This design was run with a modified .lib file in place of the original IHP SG13G2 PDK's. Gate delays, capacitances and power were changed (see the excerpt below), so these are not the results of the original IHP SG13G2. The PDK's .lef, .gds and wire RC files are unchanged.

## config.mk

```make
export PLATFORM = ihp-sg13g2
export DESIGN_NAME = gf_arith_unit_flat
export DESIGN_NICKNAME = d
export VERILOG_FILES = /design/src/rtl/gf_arith_unit_pkg.sv /design/src/rtl/gf_arith_unit_if.sv /design/src/rtl/gf_arith_unit_mul_comb.sv /design/src/rtl/gf_arith_unit.sv /design/src/flat_wrapper.sv
export SDC_FILE = /design/constraint.sdc
export NUM_CORES = 1
export LEC_CHECK = 0
export CAP_MARGIN = 40
export CORE_MARGIN = 22
export CORE_UTILIZATION = 30
export CTS_CLUSTER_DIAMETER = 30
export DETAILED_ROUTE_END_ITERATION = 8
export DONT_BUFFER_PORTS = 1
export LIB_FILES = /design/modified/sg13g2_stdcell_typ_1p20V_25C.lib
export PLACE_DENSITY = 0.52
export SLEW_MARGIN = 25
export SYNTH_ARGS = -nofsm -noshare
export SYNTH_HDL_FRONTEND = slang
export SYNTH_SLANG_ARGS = --single-unit
```

## constraint.sdc

```tcl
create_clock -name clk -period 1.65 [get_ports clk]
set_clock_uncertainty 0.1 [all_clocks]
set_input_delay 0.165 -clock clk [delete_from_list [all_inputs] [get_ports clk]]
set_output_delay 0.165 -clock clk [all_outputs]
set_load 0.005 [all_outputs]
```

## src/rtl/gf_arith_unit_pkg.sv

```systemverilog
// Shared definitions for the GF(2^M) arithmetic unit.
//   - operation encoding presented on the op input
//   - controller state encoding
//   - default symbol width and primitive polynomial (GF(2^8), x^8+x^4+x^3+x^2+1)
package gf_arith_unit_pkg;

   localparam int         GF_M_DEFAULT    = 8;
   localparam logic [8:0] GF_POLY_DEFAULT = 9'h11D;

   typedef enum logic [1:0] {
      GF_OP_ADD = 2'd0,
      GF_OP_MUL = 2'd1,
      GF_OP_INV = 2'd2,
      GF_OP_DIV = 2'd3
   } gf_op_e;

   typedef enum logic [1:0] {
      ST_IDLE = 2'd0,
      ST_ITER = 2'd1,
      ST_DONE = 2'd2
   } gf_state_e;

endpackage

```

## src/rtl/gf_arith_unit_if.sv

```systemverilog
// Request/response bundle of the GF(2^M) arithmetic unit.
//   in_valid/in_ready : request handshake, carries op, a, b
//   out_valid/out_ready : response handshake, carries result, div_by_zero
// master = requester (drives the request and out_ready), slave = the unit.
interface gf_arith_unit_if #(
   parameter int M = 8
);
   logic         in_valid;
   logic         in_ready;
   logic [1:0]   op;
   logic [M-1:0] a;
   logic [M-1:0] b;
   logic         out_valid;
   logic         out_ready;
   logic [M-1:0] result;
   logic         div_by_zero;

   modport master (
      output in_valid, op, a, b, out_ready,
      input  in_ready, out_valid, result, div_by_zero
   );

   modport slave (
      input  in_valid, op, a, b, out_ready,
      output in_ready, out_valid, result, div_by_zero
   );
endinterface

```

## src/rtl/gf_arith_unit_mul_comb.sv

```systemverilog
// gf_mul_comb: purely combinational GF(2^M) multiplier, polynomial basis.
//   i_a, i_b : operands (M bits)
//   o_p      : i_a * i_b reduced modulo POLY (M bits)
module gf_mul_comb #(
   parameter int         M    = 8,
   parameter logic [M:0] POLY = 9'h11D
) (
   input  logic [M-1:0] i_a,
   input  logic [M-1:0] i_b,
   output logic [M-1:0] o_p
);

   // Shift-and-add: the running multiple of i_a is multiplied by x each step
   // and reduced immediately, so no intermediate exceeds M bits.
   function automatic logic [M-1:0] gf_mul(input logic [M-1:0] x, input logic [M-1:0] y);
      logic [M-1:0] p;
      logic [M-1:0] t;
      logic         msb;
      p = '0;
      t = x;
      for (int i = 0; i < M; i++) begin
         if (y[i]) p = p ^ t;
         msb = t[M-1];
         t   = {t[M-2:0], 1'b0} ^ (msb ? POLY[M-1:0] : '0);
      end
      return p;
   endfunction

   assign o_p = gf_mul(i_a, i_b);

endmodule

```

## src/rtl/gf_arith_unit.sv

```systemverilog
// gf_arith_unit: GF(2^M) ADD / MUL / INV / DIV with valid/ready handshakes.
//   clk   : clock, rising edge
//   reset : asynchronous, active-high
//   bus   : gf_arith_unit_if slave (request op/a/b, response result/div_by_zero)
// ADD and MUL complete on the accepting edge. INV and DIV use Fermat
// exponentiation, a/b = a * b^(2^M-2), evaluated by M-1 square-and-multiply
// steps, so no log/antilog tables are needed.
module gf_arith_unit
   import gf_arith_unit_pkg::*;
#(
   parameter int         M    = GF_M_DEFAULT,
   parameter logic [M:0] POLY = (M+1)'(GF_POLY_DEFAULT)
) (
   input  logic              clk,
   input  logic              reset,
   gf_arith_unit_if.slave    bus
);

   localparam int CW = $clog2(M) + 1;

   gf_state_e    r_state;
   gf_state_e    w_state_nxt;
   logic [M-1:0] r_sq;
   logic [M-1:0] r_acc;
   logic [CW-1:0] r_cnt;
   logic         r_dbz;

   gf_op_e       w_op;
   logic         w_accept;
   logic [M-1:0] w_m1_a;
   logic [M-1:0] w_m1_b;
   logic [M-1:0] w_m1_p;
   logic [M-1:0] w_m2_p;

   assign w_op     = gf_op_e'(bus.op);
   assign w_accept = bus.in_valid && (r_state == ST_IDLE);

   assign bus.in_ready    = (r_state == ST_IDLE);
   assign bus.out_valid   = (r_state == ST_DONE);
   assign bus.result      = r_acc;
   assign bus.div_by_zero = r_dbz;

   // The first multiplier serves MUL while idle and squares sq while iterating.
   assign w_m1_a = (r_state == ST_ITER) ? r_sq : bus.a;
   assign w_m1_b = (r_state == ST_ITER) ? r_sq : bus.b;

   gf_mul_comb #(.M(M), .POLY(POLY)) u_mul_sq (
      .i_a (w_m1_a),
      .i_b (w_m1_b),
      .o_p (w_m1_p)
   );

   gf_mul_comb #(.M(M), .POLY(POLY)) u_mul_acc (
      .i_a (r_acc),
      .i_b (w_m1_p),
      .o_p (w_m2_p)
   );

   always_comb begin
      w_state_nxt = r_state;
      case (r_state)
         ST_IDLE: begin
            if (bus.in_valid) begin
               if (w_op == GF_OP_ADD || w_op == GF_OP_MUL) w_state_nxt = ST_DONE;
               else                                         w_state_nxt = ST_ITER;
            end
         end
         ST_ITER: begin
            if (r_cnt == CW'(1)) w_state_nxt = ST_DONE;
         end
         ST_DONE: begin
            if (bus.out_ready) w_state_nxt = ST_IDLE;
         end
         default: w_state_nxt = ST_IDLE;
      endcase
   end

   always_ff @(posedge clk or posedge reset) begin
      if (reset) begin
         r_state <= ST_IDLE;
         r_sq    <= '0;
         r_acc   <= '0;
         r_cnt   <= '0;
         r_dbz   <= 1'b0;
      end else begin
         r_state <= w_state_nxt;
         if (w_accept) begin
            case (w_op)
               GF_OP_ADD: begin
                  r_acc <= bus.a ^ bus.b;
                  r_dbz <= 1'b0;
               end
               GF_OP_MUL: begin
                  r_acc <= w_m1_p;
                  r_dbz <= 1'b0;
               end
               default: begin
                  // INV is DIV with an implicit dividend of 1.
                  r_sq  <= bus.b;
                  r_acc <= (w_op == GF_OP_DIV) ? bus.a : M'(1);
                  r_cnt <= CW'(M - 1);
                  r_dbz <= (bus.b == '0);
               end
            endcase
         end else if (r_state == ST_ITER) begin
            // sq walks b^2, b^4, ... ; acc collects their product.
            r_sq  <= w_m1_p;
            r_acc <= w_m2_p;
            r_cnt <= r_cnt - CW'(1);
         end
      end
   end

endmodule
```

## src/flat_wrapper.sv

```systemverilog
// flat-port wrapper written by rule: the top's interface ports become plain ports
module gf_arith_unit_flat import gf_arith_unit_pkg::*;
#(
   parameter int         M    = GF_M_DEFAULT,
   parameter logic [M:0] POLY = (M+1)'(GF_POLY_DEFAULT)
)
  (clk, reset, bus_in_valid, bus_op, bus_a, bus_b, bus_out_ready, bus_in_ready, bus_out_valid, bus_result, bus_div_by_zero);
  gf_arith_unit_if #(.M(M)) bus_i ();
  input  logic clk;
  input  logic reset;
  input wire logic [$bits(bus_i.in_valid)-1:0] bus_in_valid;
  input wire logic [$bits(bus_i.op)-1:0] bus_op;
  input wire logic [$bits(bus_i.a)-1:0] bus_a;
  input wire logic [$bits(bus_i.b)-1:0] bus_b;
  input wire logic [$bits(bus_i.out_ready)-1:0] bus_out_ready;
  output wire logic [$bits(bus_i.in_ready)-1:0] bus_in_ready;
  output wire logic [$bits(bus_i.out_valid)-1:0] bus_out_valid;
  output wire logic [$bits(bus_i.result)-1:0] bus_result;
  output wire logic [$bits(bus_i.div_by_zero)-1:0] bus_div_by_zero;
  assign bus_i.in_valid = bus_in_valid;
  assign bus_i.op = bus_op;
  assign bus_i.a = bus_a;
  assign bus_i.b = bus_b;
  assign bus_i.out_ready = bus_out_ready;
  assign bus_in_ready = bus_i.in_ready;
  assign bus_out_valid = bus_i.out_valid;
  assign bus_result = bus_i.result;
  assign bus_div_by_zero = bus_i.div_by_zero;
  gf_arith_unit #(.M(M), .POLY(POLY)) u_core (.clk(clk), .reset(reset), .bus(bus_i));
endmodule
```

## ihp-sg13g2_excerpts/config.mk

```make
# Some lines of ihp-sg13g2/config.mk
# A value set with ?= is a default, which the design's own settings replace.
export DONT_USE_CELLS += \
sg13g2_lgcp_1 \
sg13g2_sighold \
sg13g2_slgcp_1 \
sg13g2_dfrbp_2
export MIN_ROUTING_LAYER    ?= Metal2
export MAX_ROUTING_LAYER    ?= Metal5
```

## ihp-sg13g2_excerpts/tech.lef

```lef
# Some lines of ihp-sg13g2/lef/sg13g2_tech.lef
LAYER Metal2
  TYPE ROUTING ;
  DIRECTION VERTICAL ;
  PITCH 0.48 ;
  WIDTH 0.20 ;
END Metal2
LAYER Metal3
  TYPE ROUTING ;
  DIRECTION HORIZONTAL ;
  PITCH 0.42 ;
  WIDTH 0.20 ;
END Metal3
LAYER Metal4
  TYPE ROUTING ;
  DIRECTION VERTICAL ;
  PITCH 0.48 ;
  WIDTH 0.20 ;
END Metal4
LAYER Metal5
  TYPE ROUTING ;
  DIRECTION HORIZONTAL ;
  PITCH 0.42 ;
  WIDTH 0.20 ;
END Metal5
# Some lines of ihp-sg13g2/lef/sg13g2_stdcell.lef
SITE CoreSite
  CLASS CORE ;
  SIZE 0.48 BY 3.78 ;
END CoreSite
```

## ihp-sg13g2_excerpts/setRC.tcl

```tcl
# Some lines of ihp-sg13g2/setRC.tcl
# Resistance in kohm and capacitance in pF, per um of wire. Final timing uses extracted values instead.
set_layer_rc -layer Metal2 -resistance 2.53519E-03 -capacitance 1.69121E-04
set_layer_rc -layer Metal3 -resistance 1.54329E-03 -capacitance 1.82832E-04
set_layer_rc -layer Metal4 -resistance 6.31424E-04 -capacitance 1.66454E-04
set_layer_rc -layer Metal5 -resistance 6.84051E-04 -capacitance 8.57431E-05
set_wire_rc -signal -resistance 2.07259E-03 -capacitance 1.73072E-04
set_wire_rc -clock -resistance 2.48603E-03 -capacitance 1.44812E-04
```

## ihp-sg13g2_excerpts/modified/cells.lib

```liberty
/* modified .lib: these are not the original PDK's values */
/* Excerpt of the modified library that the flow read. Cells: for some kinds of gate, the type with
   the most total area after synthesis of the first run. Some cells of the worst setup path after
   layout of the first run are included. Delay tables are given for some arcs of that path, cut to
   the rows and columns near its slews and loads. Where several tables fit an arc's edges, the
   slowest sets its delay; tables that set no delay on this path are left out. Further tables are
   examples, with their first few index points only. Other cells, attributes and tables are omitted.
   */
/* /design/modified/sg13g2_stdcell_typ_1p20V_25C.lib (modified) */
library (sg13g2_stdcell_typ_1p20V_25C) {
  delay_model : table_lookup;
  capacitive_load_unit (1,pf);
  leakage_power_unit : "1pW";
  time_unit : "1ns";
  voltage_unit : "1V";
  nom_voltage : 1.2;
  power_lut_template (POWER_7x7ds1) {
    variable_1 : input_transition_time;
    variable_2 : total_output_net_capacitance;
  }
  lu_table_template (TIMING_DELAY_7x7ds1) {
    variable_1 : input_net_transition;
    variable_2 : total_output_net_capacitance;
  }
  power_lut_template (passive_POWER_7x1ds1) {
    variable_1 : input_transition_time;
  }
  cell (sg13g2_a21oi_1) {
    area : 9.072;
    pin (Y) {
      direction : "output";
      function : "!((A1*A2)+B1)";
      timing () {
        related_pin : "A2";
        timing_sense : negative_unate;
        timing_type : combinational;
        cell_rise (TIMING_DELAY_7x7ds1) {
          index_1 ("0.0186, 0.0966, 0.174");
          index_2 ("0.001, 0.0234");
          values ( \
            "0.0324178, 0.110006", \
            "0.0490435, 0.129586", \
            "0.0590802, 0.146011" \
          );
        }
      }
    }
    pin (A1) {
      direction : "input";
      capacitance : 0.00265225;
      rise_capacitance : 0.00262761;
      fall_capacitance : 0.00267689;
    }
    pin (A2) {
      direction : "input";
      capacitance : 0.00268355;
      rise_capacitance : 0.00272432;
      fall_capacitance : 0.00264278;
    }
    pin (B1) {
      direction : "input";
      capacitance : 0.0025329;
      rise_capacitance : 0.00259494;
      fall_capacitance : 0.00247086;
    }
  }
  cell (sg13g2_a22oi_1) {
    area : 10.8486;
    cell_leakage_power : 113.869;
    pin (Y) {
      direction : "output";
      function : "!((A1*A2)+(B1*B2))";
    }
    pin (A1) {
      direction : "input";
      capacitance : 0.00273118;
      rise_capacitance : 0.0027109;
      fall_capacitance : 0.00275145;
    }
    pin (A2) {
      direction : "input";
      capacitance : 0.00272421;
      rise_capacitance : 0.00276941;
      fall_capacitance : 0.00267901;
    }
    pin (B1) {
      direction : "input";
      capacitance : 0.00267333;
      rise_capacitance : 0.00279404;
      fall_capacitance : 0.00255262;
    }
    pin (B2) {
      direction : "input";
      capacitance : 0.00265354;
      rise_capacitance : 0.00270934;
      fall_capacitance : 0.00259776;
    }
  }
  cell (sg13g2_and2_1) {
    area : 9.072;
    cell_leakage_power : 89.4465;
    pin (X) {
      direction : "output";
      function : "(A*B)";
      timing () {
        related_pin : "A";
        timing_sense : positive_unate;
        timing_type : combinational;
        cell_rise (TIMING_DELAY_7x7ds1) {
          index_1 ("0.0186, 0.0966, 0.174");
          index_2 ("0.001, 0.0234, 0.039");
          values ( \
            "0.0424304, 0.0864525, 0.114422", \
            "0.0630318, 0.107677, 0.135598", \
            "0.076551, 0.121725, 0.149791" \
          );
        }
      }
    }
    pin (A) {
      direction : "input";
      capacitance : 0.00264426;
      rise_capacitance : 0.00264614;
      fall_capacitance : 0.00264237;
    }
    pin (B) {
      direction : "input";
      capacitance : 0.00263756;
      rise_capacitance : 0.00269308;
      fall_capacitance : 0.00258205;
    }
  }
  cell (sg13g2_buf_1) {
    area : 7.2576;
    pin (X) {
      direction : "output";
      function : "A";
      timing () {
        related_pin : "A";
        timing_sense : positive_unate;
        timing_type : combinational;
        cell_fall (TIMING_DELAY_7x7ds1) {
          index_1 ("0.0186, 0.0966");
          index_2 ("0.001, 0.0234, 0.039");
          values ( \
            "0.0426856, 0.0873917, 0.115647", \
            "0.0692399, 0.11513, 0.143439" \
          );
        }
      }
    }
    pin (A) {
      direction : "input";
      capacitance : 0.00181071;
      rise_capacitance : 0.00183418;
      fall_capacitance : 0.00178724;
    }
  }
  cell (sg13g2_buf_8) {
    area : 23.5872;
    cell_leakage_power : 554.152;
    pin (X) {
      direction : "output";
      function : "A";
    }
    pin (A) {
      direction : "input";
      capacitance : 0.00685262;
      rise_capacitance : 0.00696708;
      fall_capacitance : 0.00673818;
    }
  }
  cell (sg13g2_dfrbpq_1) {
    area : 48.9888;
    cell_leakage_power : 245.048;
    pin (Q) {
      direction : "output";
      function : "IQ";
    }
    pin (CLK) {
      direction : "input";
      capacitance : 0.00299125;
      rise_capacitance : 0.0032069;
      fall_capacitance : 0.00273967;
      internal_power () {
        rise_power (passive_POWER_7x1ds1) {
          index_1 ("0.0186, 0.0966, 0.174");
          values ( \
            "0.0182272, 0.0175898, 0.0176334" \
          );
        }
      }
    }
    pin (D) {
      direction : "input";
      capacitance : 0.00153319;
      rise_capacitance : 0.00152229;
      fall_capacitance : 0.0015441;
    }
    pin (RESET_B) {
      direction : "input";
      capacitance : 0.00549359;
      rise_capacitance : 0.00550432;
      fall_capacitance : 0.00548465;
    }
    ff (IQ,IQN) {
      clear : "RESET_B'";
      clocked_on : "CLK";
      next_state : "D";
    }
  }
  cell (sg13g2_dfrbpq_2) {
    area : 50.8032;
    pin (Q) {
      direction : "output";
      function : "IQ";
      timing () {
        related_pin : "CLK";
        timing_sense : non_unate;
        timing_type : rising_edge;
        cell_fall (TIMING_DELAY_7x7ds1) {
          index_1 ("0.0186, 0.0966");
          index_2 ("0.001, 0.0468, 0.078");
          values ( \
            "0.125097, 0.171877, 0.198171", \
            "0.15328, 0.200006, 0.226328" \
          );
        }
      }
    }
    pin (CLK) {
      direction : "input";
      capacitance : 0.00300138;
      rise_capacitance : 0.0032174;
      fall_capacitance : 0.00274937;
    }
    pin (D) {
      direction : "input";
      capacitance : 0.00153714;
      rise_capacitance : 0.0015264;
      fall_capacitance : 0.0015479;
    }
    pin (RESET_B) {
      direction : "input";
      capacitance : 0.00554118;
      rise_capacitance : 0.00555237;
      fall_capacitance : 0.00553186;
    }
    ff (IQ,IQN) {
      clear : "RESET_B'";
      clocked_on : "CLK";
      next_state : "D";
    }
  }
  cell (sg13g2_inv_1) {
    area : 5.4432;
    cell_leakage_power : 47.2524;
    pin (Y) {
      direction : "output";
      function : "!(A)";
      timing () {
        related_pin : "A";
        timing_sense : negative_unate;
        timing_type : combinational;
        cell_fall (TIMING_DELAY_7x7ds1) {
          index_1 ("0.0186, 0.0966");
          index_2 ("0.001, 0.0234");
          values ( \
            "0.0169012, 0.061326", \
            "0.0337316, 0.100172" \
          );
        }
      }
    }
    pin (A) {
      direction : "input";
      capacitance : 0.00309685;
      rise_capacitance : 0.00315274;
      fall_capacitance : 0.00304097;
    }
  }
  cell (sg13g2_mux2_1) {
    area : 18.144;
    cell_leakage_power : 123.169;
    pin (X) {
      direction : "output";
      function : "(!S*A0)+(S*A1)";
      timing () {
        related_pin : "S";
        timing_sense : negative_unate;
        timing_type : combinational;
        when : "(A0 * !A1)";
        cell_rise (TIMING_DELAY_7x7ds1) {
          index_1 ("0.0186, 0.0966, 0.174");
          index_2 ("0.001, 0.0234");
          values ( \
            "0.0716484, 0.114578", \
            "0.0922951, 0.13529", \
            "0.105135, 0.148114" \
          );
        }
      }
    }
    pin (A0) {
      direction : "input";
      capacitance : 0.00244688;
      rise_capacitance : 0.00248425;
      fall_capacitance : 0.00240951;
    }
    pin (A1) {
      direction : "input";
      capacitance : 0.00253846;
      rise_capacitance : 0.00257567;
      fall_capacitance : 0.00250124;
    }
    pin (S) {
      direction : "input";
      capacitance : 0.00444427;
      rise_capacitance : 0.004485;
      fall_capacitance : 0.00440355;
    }
  }
  cell (sg13g2_nand2_1) {
    area : 7.2576;
    cell_leakage_power : 51.1847;
    pin (Y) {
      direction : "output";
      function : "!(A*B)";
      timing () {
        related_pin : "A";
        timing_sense : negative_unate;
        timing_type : combinational;
        cell_fall (TIMING_DELAY_7x7ds1) {
          index_1 ("0.0186, 0.0966");
          index_2 ("0.001, 0.0234");
          values ( \
            "0.0153761, 0.0633124", \
            "0.0269949, 0.0844555" \
          );
        }
      }
      internal_power () {
        related_pin : "B";
        rise_power (POWER_7x7ds1) {
          index_1 ("0.0186, 0.0966");
          index_2 ("0.001, 0.0234");
          values ( \
            "0.00318413, 0.00342496", \
            "0.00293511, 0.00320275" \
          );
        }
      }
    }
    pin (A) {
      direction : "input";
      capacitance : 0.00242418;
      rise_capacitance : 0.00245922;
      fall_capacitance : 0.00238914;
    }
    pin (B) {
      direction : "input";
      capacitance : 0.00250162;
      rise_capacitance : 0.00260067;
      fall_capacitance : 0.00240257;
    }
  }
  cell (sg13g2_nor2_1) {
    area : 7.2576;
    cell_leakage_power : 73.8019;
    pin (Y) {
      direction : "output";
      function : "!(A+B)";
      timing () {
        related_pin : "A";
        timing_sense : negative_unate;
        timing_type : combinational;
        cell_rise (TIMING_DELAY_7x7ds1) {
          index_1 ("0.0186, 0.0966, 0.174");
          index_2 ("0.001, 0.0234, 0.039");
          values ( \
            "0.0251687, 0.10375, 0.157618", \
            "0.0393664, 0.122424, 0.176473", \
            "0.0470808, 0.138718, 0.193456" \
          );
        }
      }
    }
    pin (A) {
      direction : "input";
      capacitance : 0.00285824;
      rise_capacitance : 0.00283145;
      fall_capacitance : 0.00288503;
    }
    pin (B) {
      direction : "input";
      capacitance : 0.00274392;
      rise_capacitance : 0.0028132;
      fall_capacitance : 0.00267462;
    }
  }
  cell (sg13g2_o21ai_1) {
    area : 9.072;
    cell_leakage_power : 116.509;
    pin (Y) {
      direction : "output";
      function : "!((A1+A2)*B1)";
      timing () {
        related_pin : "A1";
        timing_sense : negative_unate;
        timing_type : combinational;
        cell_rise (TIMING_DELAY_7x7ds1) {
          index_1 ("0.0186, 0.0966");
          index_2 ("0.001, 0.0234, 0.039");
          values ( \
            "0.0601573, 0.201264, 0.297886", \
            "0.0858135, 0.230429, 0.327305" \
          );
        }
      }
    }
    pin (A1) {
      direction : "input";
      capacitance : 0.0028321;
      rise_capacitance : 0.00290991;
      fall_capacitance : 0.00275429;
    }
    pin (A2) {
      direction : "input";
      capacitance : 0.0028061;
      rise_capacitance : 0.00296313;
      fall_capacitance : 0.00264907;
    }
    pin (B1) {
      direction : "input";
      capacitance : 0.00269609;
      rise_capacitance : 0.00277168;
      fall_capacitance : 0.0026205;
    }
  }
  cell (sg13g2_or3_1) {
    area : 12.7008;
    cell_leakage_power : 56.0846;
    pin (X) {
      direction : "output";
      function : "(A+B+C)";
      timing () {
        related_pin : "A";
        timing_sense : positive_unate;
        timing_type : combinational;
        cell_rise (TIMING_DELAY_7x7ds1) {
          index_1 ("0.0186, 0.0966");
          index_2 ("0.001, 0.0234, 0.039");
          values ( \
            "0.0593919, 0.121621, 0.161834", \
            "0.0970066, 0.159599, 0.199775" \
          );
        }
      }
    }
    pin (A) {
      direction : "input";
      capacitance : 0.00293148;
      rise_capacitance : 0.00294344;
      fall_capacitance : 0.00291954;
    }
    pin (B) {
      direction : "input";
      capacitance : 0.00285622;
      rise_capacitance : 0.00289775;
      fall_capacitance : 0.00281469;
    }
    pin (C) {
      direction : "input";
      capacitance : 0.00271548;
      rise_capacitance : 0.00282431;
      fall_capacitance : 0.00260666;
    }
  }
  cell (sg13g2_xnor2_1) {
    area : 14.5152;
    cell_leakage_power : 175.29;
    pin (Y) {
      direction : "output";
      function : "!(A^B)";
      timing () {
        related_pin : "B";
        timing_sense : positive_unate;
        timing_type : combinational;
        when : "A";
        cell_fall (TIMING_DELAY_7x7ds1) {
          index_1 ("0.0186, 0.0966, 0.174");
          index_2 ("0.001, 0.0234");
          values ( \
            "0.0690623, 0.156662", \
            "0.0997997, 0.189716", \
            "0.119758, 0.210785" \
          );
        }
      }
      internal_power () {
        related_pin : "B";
        rise_power (POWER_7x7ds1) {
          index_1 ("0.0186, 0.0966, 0.174");
          index_2 ("0.001, 0.0234, 0.039");
          values ( \
            "0.0108183, 0.0107734, 0.0105279", \
            "0.0103598, 0.0105742, 0.0105221", \
            "0.0103673, 0.0105931, 0.0105183" \
          );
        }
      }
    }
    pin (A) {
      direction : "input";
      capacitance : 0.00528448;
      rise_capacitance : 0.00531568;
      fall_capacitance : 0.00525328;
    }
    pin (B) {
      direction : "input";
      capacitance : 0.00478301;
      rise_capacitance : 0.00480303;
      fall_capacitance : 0.00476299;
    }
  }
}
```

Results with the modified .lib:
=== The excerpt's cells in the synthesized netlist of the first run ===
{| class="wikitable"
|+ Instances and area
! cell !! count !! area of all instances (um^2)
|-
| xnor2_1 || 127 || 1843.4
|-
| dfrbpq_1 || 23 || 1126.7
|-
| nand2_1 || 115 || 834.6
|-
| mux2_1 || 30 || 544.3
|-
| a22oi_1 || 32 || 347.2
|-
| o21ai_1 || 34 || 308.4
|-
| buf_8 || 10 || 235.9
|-
| buf_1 || 30 || 217.7
|-
| nor2_1 || 26 || 188.7
|-
| a21oi_1 || 19 || 172.4
|-
| inv_1 || 20 || 108.9
|-
| and2_1 || 6 || 54.4
|-
| or3_1 || 3 || 38.1
|-
| types not in the excerpt (23) || 168 || 2017.6
|-
| all cells || 643 || 8038.4
|}

=== Slew, load and delay along the final worst setup path of the first run ===
Loads are pin plus wire capacitance. Wire resistance can move a delay away from a plain table lookup.

* Path type: reg2reg
* Clock arrival at the launching flip-flop: 0.1083 ns

{| class="wikitable"
|+ Arc by arc
! cell !! timing arc !! transitions !! wire delay to the input (ns) !! input slew (ns) !! fanout !! load capacitance (pF) !! arc delay (ns) !! output arrival (ns)
|-
| dfrbpq_2 || CLK to Q || rise to fall || 0.0000 || 0.0223 || 3 || 0.0119 || 0.1375 || 0.2458
|-
| nand2b_2 || A_N to Y || fall to fall || 0.0002 || 0.0237 || 8 || 0.0462 || 0.0953 || 0.3413
|-
| buf_1 || A to X || fall to fall || 0.0019 || 0.0749 || 1 || 0.0054 || 0.0707 || 0.4139
|-
| mux2_1 || S to X || fall to rise || 0.0000 || 0.0225 || 3 || 0.0099 || 0.0897 || 0.5036
|-
| buf_1 || A to X || rise to rise || 0.0000 || 0.0369 || 1 || 0.0062 || 0.0590 || 0.5626
|-
| xnor2_1 || B to Y || rise to rise || 0.0000 || 0.0282 || 1 || 0.0028 || 0.0744 || 0.6370
|-
| buf_2 || A to X || rise to rise || 0.0000 || 0.0524 || 3 || 0.0197 || 0.0818 || 0.7189
|-
| buf_1 || A to X || rise to rise || 0.0002 || 0.0412 || 1 || 0.0043 || 0.0559 || 0.7750
|-
| inv_1 || A to Y || rise to fall || 0.0000 || 0.0226 || 1 || 0.0049 || 0.0257 || 0.8007
|-
| mux2_1 || A0 to X || fall to fall || 0.0001 || 0.0184 || 1 || 0.0069 || 0.0724 || 0.8732
|-
| xor2_1 || B to X || fall to fall || 0.0001 || 0.0278 || 1 || 0.0061 || 0.0946 || 0.9679
|-
| a21oi_1 || A2 to Y || fall to rise || 0.0001 || 0.0544 || 1 || 0.0058 || 0.0571 || 1.0250
|-
| xnor2_1 || A to Y || rise to rise || 0.0000 || 0.0443 || 1 || 0.0055 || 0.0929 || 1.1179
|-
| buf_4 || A to X || rise to rise || 0.0001 || 0.0788 || 8 || 0.0483 || 0.1144 || 1.2324
|-
| buf_2 || A to X || rise to rise || 0.0012 || 0.0519 || 3 || 0.0108 || 0.0706 || 1.3042
|-
| nand2_1 || A to Y || rise to fall || 0.0001 || 0.0276 || 1 || 0.0068 || 0.0293 || 1.3336
|-
| xnor2_1 || B to Y || fall to fall || 0.0001 || 0.0308 || 1 || 0.0090 || 0.1053 || 1.4390
|-
| xnor2_1 || B to Y || fall to fall || 0.0001 || 0.0723 || 1 || 0.0070 || 0.1141 || 1.5532
|-
| xnor2_1 || B to Y || fall to fall || 0.0001 || 0.0595 || 1 || 0.0105 || 0.1227 || 1.6759
|-
| a221oi_1 || A1 to Y || fall to rise || 0.0002 || 0.0770 || 1 || 0.0042 || 0.0923 || 1.7685
|}

* Arrival: 1.7685 ns
* Required time: 1.5613 ns
* Setup slack: -0.2072 ns

Results with the modified .lib:
==> results of run 1 <==
Yosys cell counts:
cell type,instances,area share
sg13g2_nor4_2,1,0.0027
sg13g2_a21oi_1,19,0.021
sg13g2_xor2_1,50,0.090
sg13g2_or4_1,1,0.0018
sg13g2_a22oi_1,32,0.043
sg13g2_o21ai_1,34,0.038
sg13g2_a221oi_1,5,0.0090
sg13g2_mux2_2,1,0.0025
sg13g2_xnor2_1,127,0.23
sg13g2_nand3b_1,4,0.0063
sg13g2_inv_1,20,0.014
sg13g2_a21o_1,4,0.0063
sg13g2_nand4_1,2,0.0027
sg13g2_or2_1,4,0.0045
sg13g2_or3_1,3,0.0047
sg13g2_nor4_1,4,0.0054
sg13g2_nand2_2,2,0.0027
sg13g2_buf_8,10,0.029
sg13g2_and4_1,2,0.0036
sg13g2_nand2_1,115,0.10
sg13g2_nor2_2,1,0.0014
sg13g2_mux2_1,30,0.068
sg13g2_dfrbpq_1,23,0.14
sg13g2_buf_16,1,0.0056
sg13g2_nand2b_2,1,0.0018
sg13g2_nor2b_1,13,0.015
sg13g2_buf_4,10,0.018
sg13g2_nand3_1,18,0.020
sg13g2_buf_2,21,0.024
sg13g2_and2_1,6,0.0068
sg13g2_nor2_1,26,0.023
sg13g2_and3_1,2,0.0032
sg13g2_a21oi_2,1,0.0018
sg13g2_nand2b_1,10,0.011
sg13g2_nor3_1,10,0.011
sg13g2_buf_1,30,0.027
metal layers:
layer / global-route usage / up-vias / wire (um)
Metal5: 0 / - / 0
Metal4: 0.00490 / 0 / 1080
Metal3: 0.106 / 118 / 9490
Metal2: 0.147 / 2105 / 10100
Metal1: - / 2322 / -
stage by stage:
stage,cell area (um2),util
global placement,8390,0.316
CTS,8740,0.330
detailed placement,8390,0.316
floorplan,8060,-
global route,8920,0.336
finish,8920,0.336
worst paths after layout:
kind / slack [ns] / start / cells after the start / to
min: 0.03 / bus_b[7] / 2 / u_core.r_sq[7]
max in group asynchronous: 0.98 / reset / 2 / u_core.r_sq[0]
max: -0.21 / u_core.r_state[1] / 19 / u_core.bus.result[4]
min in group asynchronous: 0.22 / reset / 1 / u_core.bus.result[2]
min reg2reg: 0.11 / u_core.r_cnt[1] / 1 / u_core.r_cnt[1]
max reg2reg: -0.21 / u_core.r_state[1] / 19 / u_core.bus.result[4]
flip-flops by register name, summed over array words and instances (netlist names):
register,count
u_core.bus.div_by_zero,1
u_core.r_cnt,4
u_core.r_state,2
u_core.bus.result,8
u_core.r_sq,8
final cells by class:
cell class                      count  area, um2
Multi-Input combinational cell    528       6040
Inverter                           20        111
Timing Repair Buffer              177       1510
Fill cell                        1823      17600
Sequential cell                    23       1140
Clock buffer                        5        118
Clock inverter                      1       5.44
worst max-delay path: cells and delay by family (launching register included):
kind                   cells  cell delay [ns]
AO/OA/AOI/OAI              2             0.15
XOR/XNOR                   6             0.59
buffers and inverters      7             0.48
flip-flops                 1             0.14
multiplexers               2             0.16
AND/OR/NAND/NOR            2             0.13
logic make-up (layout without fill, tap and decap cells):
| group | count (synthesis) | count (layout) | synth area share |
|---|---|---|---|
| xor+xnor | 177 | 177 | 0.320 |
| mux | 31 | 31 | 0.0702 |
| compound gates | 95 | 95 | 0.120 |
| flops | 23 | 23 | 0.140 |
| simple gates | 225 | 225 | 0.232 |
| buf+inv | 92 | 203 | 0.117 |
repair_timing:
item                                    in CTS  in global routing
endpoints found under the setup margin       8                  8
gates resized for setup                     25                 17
pin swaps                                   31                 37
setup buffers                               13                 13
hold buffers                                 0                  0
==> flow_summary.ini, run 1 <==
[setup_path]
worst_setup_path_end_kind = flip-flop
timing.setup.critical_path_class = reg -> reg
crit_path_cell_chain = nand2b_2 -> buf_1 -> mux2_1 -> buf_1 -> xnor2_1 -> buf_2 -> buf_1 -> inv_1 -> mux2_1 -> xor2_1 -> a21oi_1 -> xnor2_1 -> buf_4 -> buf_2 -> nand2_1 -> xnor2_1 -> xnor2_1 -> xnor2_1 -> a221oi_1
crit_slowest_cell = sg13g2_dfrbpq_2
critical-path-top-cell-by-count = sg13g2_xnor2_1
cp_data_arrival_time_ns = 1.77
longest_individual_stage_delay_on_the_worst_path_ns = 0.14
critPathRequiredTime_ns = 1.56
worstSetupStartpointType = flip-flop
worst-path-max-fanout = 8

[final_layout]
insertedDiodeCount = 0
finalNetCount = 777
mostFrequentLayoutCells = sg13g2_xnor2_1, sg13g2_buf_1, sg13g2_nand2_1, sg13g2_xor2_1, sg13g2_buf_2
post_route_cells_drive_above_1_share = 0.113
final-instance-count-excl-fill = 754
syn_to_final_growth_pct = 11.0
layout.cells.most_common = sg13g2_xnor2_1

[clock_network]
h_tree_depth = 2
clock-root-buffer = sg13g2_buf_8
clock_sink_count = 23
clk_path_buf_depth = 2
numCtsBuffers = 5
later_pin_clock_latency_in_the_skew_report_ns = 0.11
cts.reportedPaths.clkPinSlew_ns = 0.02
tritoncts = done

[yosys]
yosys_warnings = 1
portion_of_the_post_synthesis_area_used_by_sequential_elements = 0.140
netlist-cell-type-count = 36
syn-mean-instance-area_um2 = 12.5
synthesis.area_um2 = 8040
postSynthRegisterBits = 23
postSynthCellCount = 643
mappedNetlistNets = 665

[detailed_routing]
drc_errors = 0
num_vias = 4545
avgViaCountPerCell = 6.03
detailedRoute.firstIterationViolations = 195
drt_total_wl_um = 20700
detail-route-antenna-nets = 0
routedWlPerCell_um = 27.4
drt-pass1-iter-count = 4

[sta]
timing.slew.headroom = 0.887
setup_tns_ns = -1.38
fmax_mhz = 538
finalHoldWorstSlack_ns = 0.0271
finalSetupViolations = 8
setup_slack_ns = -0.207
final.period_utilization = 1.13
timing.final.max_slew_violations = 0
final_period_minus_worst_setup_slack_ns = 1.86
tightestPinTransition_ns = 0.282
setup_repair_after_global_routing_missed_its_margin = yes
drv_fanout = 0
finalHoldViolations = 0

[hold_path]
worst_hold_path_type = in -> reg

[floorplanning]
rows = 43
floorplan.initialDensity = 0.303
fp.dieH_um = 208
tapCellCount = 0
die_width_um = 208
core_region_area_um2 = 26500
boundaryPins = 33
die_area_um2 = 43100

[placement]
hpwlAfterDp_um = 16800
cell_count_after_placement = 724
port_buffers = 0
finalWeightedCongestion = 0.505
dpl_worst_slack_ns = -0.322

[run]
max-cap-violations = 0

[global_route]
pin_count_of_the_biggest_net_entering_global_routing = 18
globalRouteTotalUtil = 0.0634
grt_remaining_overflow = 0
grt_first_pass_wirelength_um = 31300
antenna_violations_before_repair = 0
vias_in_the_first_global_route = 4606

[run_status]
violations = negative setup slack
status = finished, violations left
Power of run 1 is left out: the tool's default activity adds up to more than one toggle a clock period on the data nets, which glitch-free logic cannot reach.
==> inputs of run 2 (changes only) <==
--- a/config.mk
+++ b/config.mk
@@ -7,13 +7,14 @@
 export LEC_CHECK = 0
 export CAP_MARGIN = 40
 export CORE_MARGIN = 22
-export CORE_UTILIZATION = 30
+export CORE_UTILIZATION = 55
 export CTS_CLUSTER_DIAMETER = 30
 export DETAILED_ROUTE_END_ITERATION = 8
 export DONT_BUFFER_PORTS = 1
 export LIB_FILES = /design/modified/sg13g2_stdcell_typ_1p20V_25C.lib
-export PLACE_DENSITY = 0.52
+export PLACE_DENSITY = 0.81
 export SLEW_MARGIN = 25
 export SYNTH_ARGS = -nofsm -noshare
 export SYNTH_HDL_FRONTEND = slang
 export SYNTH_SLANG_ARGS = --single-unit
+export TNS_END_PERCENT = 100
Results with the modified .lib:
==> flow_summary.ini, run 2 (synthesis gave the netlist of run 1 again) <==
[clock_network]
clock-root-buffer = sg13g2_buf_4
tritoncts = done
later_pin_clock_latency_in_the_skew_report_ns = 0.15
cts.reportedPaths.clkPinSlew_ns = 0.04
h_tree_depth = 2
numCtsBuffers = 5
clock_sink_count = 23
clk_path_buf_depth = 2

[sta]
fmax_mhz = 530
finalSetupViolations = 8
setup_slack_ns = -0.237
timing.slew.headroom = 0.903
timing.final.max_slew_violations = 0
final_period_minus_worst_setup_slack_ns = 1.89
drv_fanout = 0
tightestPinTransition_ns = 0.243
setup_repair_after_global_routing_missed_its_margin = yes
final.period_utilization = 1.14
setup_tns_ns = -1.69
finalHoldViolations = 0

[setup_path]
worstRegToRegCells = 19
worst-path-max-fanout = 7
worstSetupStartpointType = flip-flop
cp_data_arrival_time_ns = 1.84
timing.setup.critical_path_class = reg -> reg
rr_endpoint = u_core.bus.result[0]
worst_setup_path_end_kind = flip-flop
setup.reg_to_reg.worst_slack_ns = -0.24
reg2reg_from = u_core.r_state[0]
critPathRequiredTime_ns = 1.61

[detailed_routing]
num_vias = 5118
detailedRoute.firstIterationViolations = 467
drc_errors = 0
drt-pass1-iter-count = 4
avgViaCountPerCell = 6.66
drt_total_wl_um = 21100
routedWlPerCell_um = 27.4
detail-route-antenna-nets = 0

[floorplanning]
boundaryPins = 33
floorplan.initialDensity = 0.569
die_width_um = 165
tapCellCount = 0
die_area_um2 = 27200
fp.dieH_um = 165
rows = 31
core_region_area_um2 = 14100

[placement]
dpl_worst_slack_ns = -0.286
port_buffers = 0
placedInstanceArea_um2 = 8310
finalWeightedCongestion = 0.492
hpwlAfterDp_um = 15300

[global_route]
globalRouteTotalUtil = 0.102
antenna_violations_before_repair = 0
grt_first_pass_wirelength_um = 31700
grt_remaining_overflow = 0
vias_in_the_first_global_route = 4635
pin_count_of_the_biggest_net_entering_global_routing = 18

[final_layout]
utilization_after_layout = 0.643
layout.cells.most_common = sg13g2_buf_1
layout.cell_area.non_filler_um2 = 9080
mostFrequentLayoutCells = sg13g2_buf_1, sg13g2_xnor2_1, sg13g2_nand2_1, sg13g2_xor2_1, sg13g2_buf_2
syn_to_final_growth_pct = 13.0
finalNetCount = 789
post_route_cells_drive_above_1_share = 0.116
insertedDiodeCount = 0

[hold_path]
hold_start = bus_op[0]
endpoint_with_the_worst_hold_slack = u_core.bus.result[4]
worst_hold_path_type = in -> reg
hold_path_depth = 2

[run_status]
status = finished, violations left
violations = negative setup slack

[run]
max-cap-violations = 0
==> run 2: how the worst max path moves through the flow <==
stage / startpoint / to / slack [ns]
floorplan: bus_a[3] / u_core.bus.result[0] / -0.04
global placement: u_core.r_sq[7] / u_core.bus.result[4] / -0.23
detailed placement: u_core.r_sq[7] / u_core.bus.result[4] / -0.29
CTS: u_core.r_state[0] / u_core.bus.result[4] / -0.16
global route: u_core.r_state[0] / u_core.bus.result[0] / -0.34
finish: u_core.r_state[0] / u_core.bus.result[0] / -0.24
==> run 2: per-layer routing <==
layer   part of all wire  global-route usage  wire length, um
Metal2              0.48               0.276            10100
Metal3              0.39               0.137             8130
Metal4              0.13              0.0121             2730
Metal5            0.0031                   0               66
==> run 2: worst max-delay path: stages, from the launching register on <==
cell and delay (ns):
sg13g2_dfrbpq_1 0.14, sg13g2_buf_2 0.06, sg13g2_nand2b_2 0.07, sg13g2_buf_8 0.08, sg13g2_mux2_2 0.10, sg13g2_buf_1 0.06, sg13g2_buf_2 0.06, sg13g2_xor2_1 0.11
sg13g2_nand2_1 0.04, sg13g2_xor2_1 0.08, sg13g2_xnor2_1 0.10, sg13g2_xnor2_1 0.11, sg13g2_xnor2_1 0.10, sg13g2_buf_4 0.10, sg13g2_buf_1 0.06, sg13g2_nand2_2 0.02
sg13g2_xnor2_1 0.09, sg13g2_xnor2_1 0.11, sg13g2_xnor2_1 0.10, sg13g2_o21ai_1 0.09
==> run 2: area by class of cell <==
class / instances / area, um2
clock buffers: 7 / 87.1
multi-input cells: 528 / 6030
fillers: 689 / 5030
inverters: 20 / 112
clock inverters: 1 / 5.44
flip-flops and latches: 23 / 1140
repair buffers: 189 / 1710
==> run 2: what timing repair did <==
action,CTS,global route
setup buffers,22,21
pin swaps,25,45
endpoints found under the setup margin,8,11
resized for setup,33,26
endpoints found under the hold margin,5,0
hold buffers,5,0
==> run 2: stage by stage <==
stage	std cells	hold slack [ns]
finish	768	0.0104
global route	768	0.0107
CTS	750	0.000325
detailed placement	715	0.118
global placement	715	0.0976
floorplan	643	0.0890
Power of run 2 is left out for the same reason.
==> inputs of run 3 (changes only) <==
--- a/config.mk
+++ b/config.mk
@@ -7,12 +7,12 @@
 export LEC_CHECK = 0
 export CAP_MARGIN = 40
 export CORE_MARGIN = 22
-export CORE_UTILIZATION = 55
+export CORE_UTILIZATION = 60
 export CTS_CLUSTER_DIAMETER = 30
 export DETAILED_ROUTE_END_ITERATION = 8
 export DONT_BUFFER_PORTS = 1
 export LIB_FILES = /design/modified/sg13g2_stdcell_typ_1p20V_25C.lib
-export PLACE_DENSITY = 0.81
+export PLACE_DENSITY = 0.87
 export SLEW_MARGIN = 25
 export SYNTH_ARGS = -nofsm -noshare
 export SYNTH_HDL_FRONTEND = slang
Results with the modified .lib:
==> flow_summary.ini, run 3 (synthesis gave the netlist of run 1 again) <==
[run_status]
status = finished, violations left
violations = negative setup slack

[global_route]
grt_first_pass_wirelength_um = 31500
grt_remaining_overflow = 0
grt_use_metal4 = 0.0215
grt_busiest_layer = Metal2
vias_in_the_first_global_route = 4683
globalRouteTotalUtil = 0.105
metal3_usage = 0.138
pin_count_of_the_biggest_net_entering_global_routing = 18
antenna_violations_before_repair = 0
grt.metal2_usage = 0.281

[floorplanning]
fp.dieH_um = 160
die_width_um = 160
tapCellCount = 0
core_region_area_um2 = 13100
die_area_um2 = 25500
floorplan.initialDensity = 0.615
rows = 30
boundaryPins = 33

[sta]
fmax_mhz = 491
final.period_utilization = 1.23
drv_fanout = 0
tightestPinTransition_ns = 0.220
final_period_minus_worst_setup_slack_ns = 2.04
finalSetupViolations = 8
setup_repair_after_global_routing_missed_its_margin = yes
setup_slack_ns = -0.388
timing.slew.headroom = 0.912
finalHoldViolations = 0
timing.final.max_slew_violations = 0

[detailed_routing]
num_vias = 5255
routedWlPerCell_um = 28.4
avgViaCountPerCell = 6.92
drc_errors = 0
detail-route-antenna-nets = 0
detailedRoute.firstIterationViolations = 547
drt-pass1-iter-count = 4
drt_total_wl_um = 21600

[setup_path]
critPathRequiredTime_ns = 1.61
critical-path-top-cell-by-count = sg13g2_xnor2_1
worstSetupStartpointType = flip-flop
crit_slowest_cell = sg13g2_xnor2_1
worst_setup_path_end_kind = flip-flop
timing.setup.critical_path_class = reg -> reg
longest_individual_stage_delay_on_the_worst_path_ns = 0.19
crit_path_cell_chain = buf_1 -> xnor2_1 -> xnor2_1 -> mux2_1 -> nand2_1 -> xnor2_1 -> xnor2_1 -> xnor2_1 -> xnor2_1 -> buf_2 -> buf_2 -> buf_8 -> nand2_1 -> xnor2_1 -> xnor2_1 -> and3_1 -> nor4_2
cp_data_arrival_time_ns = 1.99
worstRegToRegCells = 17
worst-path-max-fanout = 8

[clock_network]
tritoncts = done
h_tree_depth = 2
clock-root-buffer = sg13g2_buf_4
later_pin_clock_latency_in_the_skew_report_ns = 0.15
cts.reportedPaths.clkPinSlew_ns = 0.04
numCtsBuffers = 5
clock_sink_count = 23
clk_path_buf_depth = 2

[placement]
port_buffers = 0
cell_count_after_placement = 706
hpwlAfterDp_um = 15400
placedInstanceArea_um2 = 8240
finalWeightedCongestion = 0.507

[final_layout]
layout.cells.most_common = sg13g2_buf_1
sequential_cell_area_um2 = 1140
mostFrequentLayoutCells = sg13g2_buf_1, sg13g2_xnor2_1, sg13g2_nand2_1, sg13g2_xor2_1, sg13g2_buf_2
insertedDiodeCount = 0
final-instance-count-excl-fill = 759
finalNetCount = 780
post_route_cells_drive_above_1_share = 0.105
fillerInstances = 565
multi_input_combinational_cell_area_um2 = 6010
layout.cell_area.non_filler_um2 = 8900
syn_to_final_growth_pct = 10.7

[hold_path]
worst_hold_path_type = in -> reg
hold_path_depth = 2

[run]
max-cap-violations = 0
## run 3: metrics by stage
step	setup TNS, ns	util	setup slack, ns	hold WS [ns]
global route	-4.06	0.681	-0.524	0.00208
finish	-2.84	0.681	-0.388	0.00724
CTS	-1.38	0.664	-0.196	0.00468
detailed placement	-1.83	0.630	-0.277	0.106
global placement	-1.20	0.630	-0.200	0.0987
floorplan	-0.123	-	-0.0441	0.0890
## run 3: worst max-delay path, delay by kind of cell (launching register included)
family        cells  cell delay (ns)
xor+xnor          8             1.03
flops             1             0.18
buf+inv           4             0.29
simple gates      4             0.21
mux               1             0.11
## run 3: final timing paths
| kind | from | slack [ns] | end |
|---|---|---|---|
| max | u_core.r_sq[6] | -0.39 | u_core.bus.result[2] |
| min | bus_op[0] | 0.007 | u_core.bus.result[1] |
| max reg2reg | u_core.r_sq[6] | -0.39 | u_core.bus.result[2] |
| min reg2reg | u_core.r_cnt[1] | 0.12 | u_core.r_cnt[1] |
| max in group asynchronous | reset | 0.98 | u_core.bus.result[2] |
| min in group asynchronous | reset | 0.07 | u_core.r_sq[6] |
## run 3: cell type report
cell class / count / area share
clock buffer: 7 / 0.00979
clock inverter: 1 / 0.000612
inverter: 20 / 0.0124
multi-input combinational: 528 / 0.676
sequential: 23 / 0.128
timing repair buffer: 180 / 0.174
## run 3: metal layers
metal	part of all wire	wire length [um]	vias to the layer above
Metal1	-	-	2329
Metal2	0.46	9940	2370
Metal3	0.37	7890	548
Metal4	0.17	3690	8
Metal5	0.0019	40	-
## run 3: timing repair
item / CTS / global route
hold buffers: 5 / 0
endpoints found under the setup margin: 8 / 9
pin swaps: 31 / 40
endpoints found under the hold margin: 5 / 0
gates resized for setup: 31 / 21
setup buffers: 20 / 21
Power of run 3 is left out for the same reason.
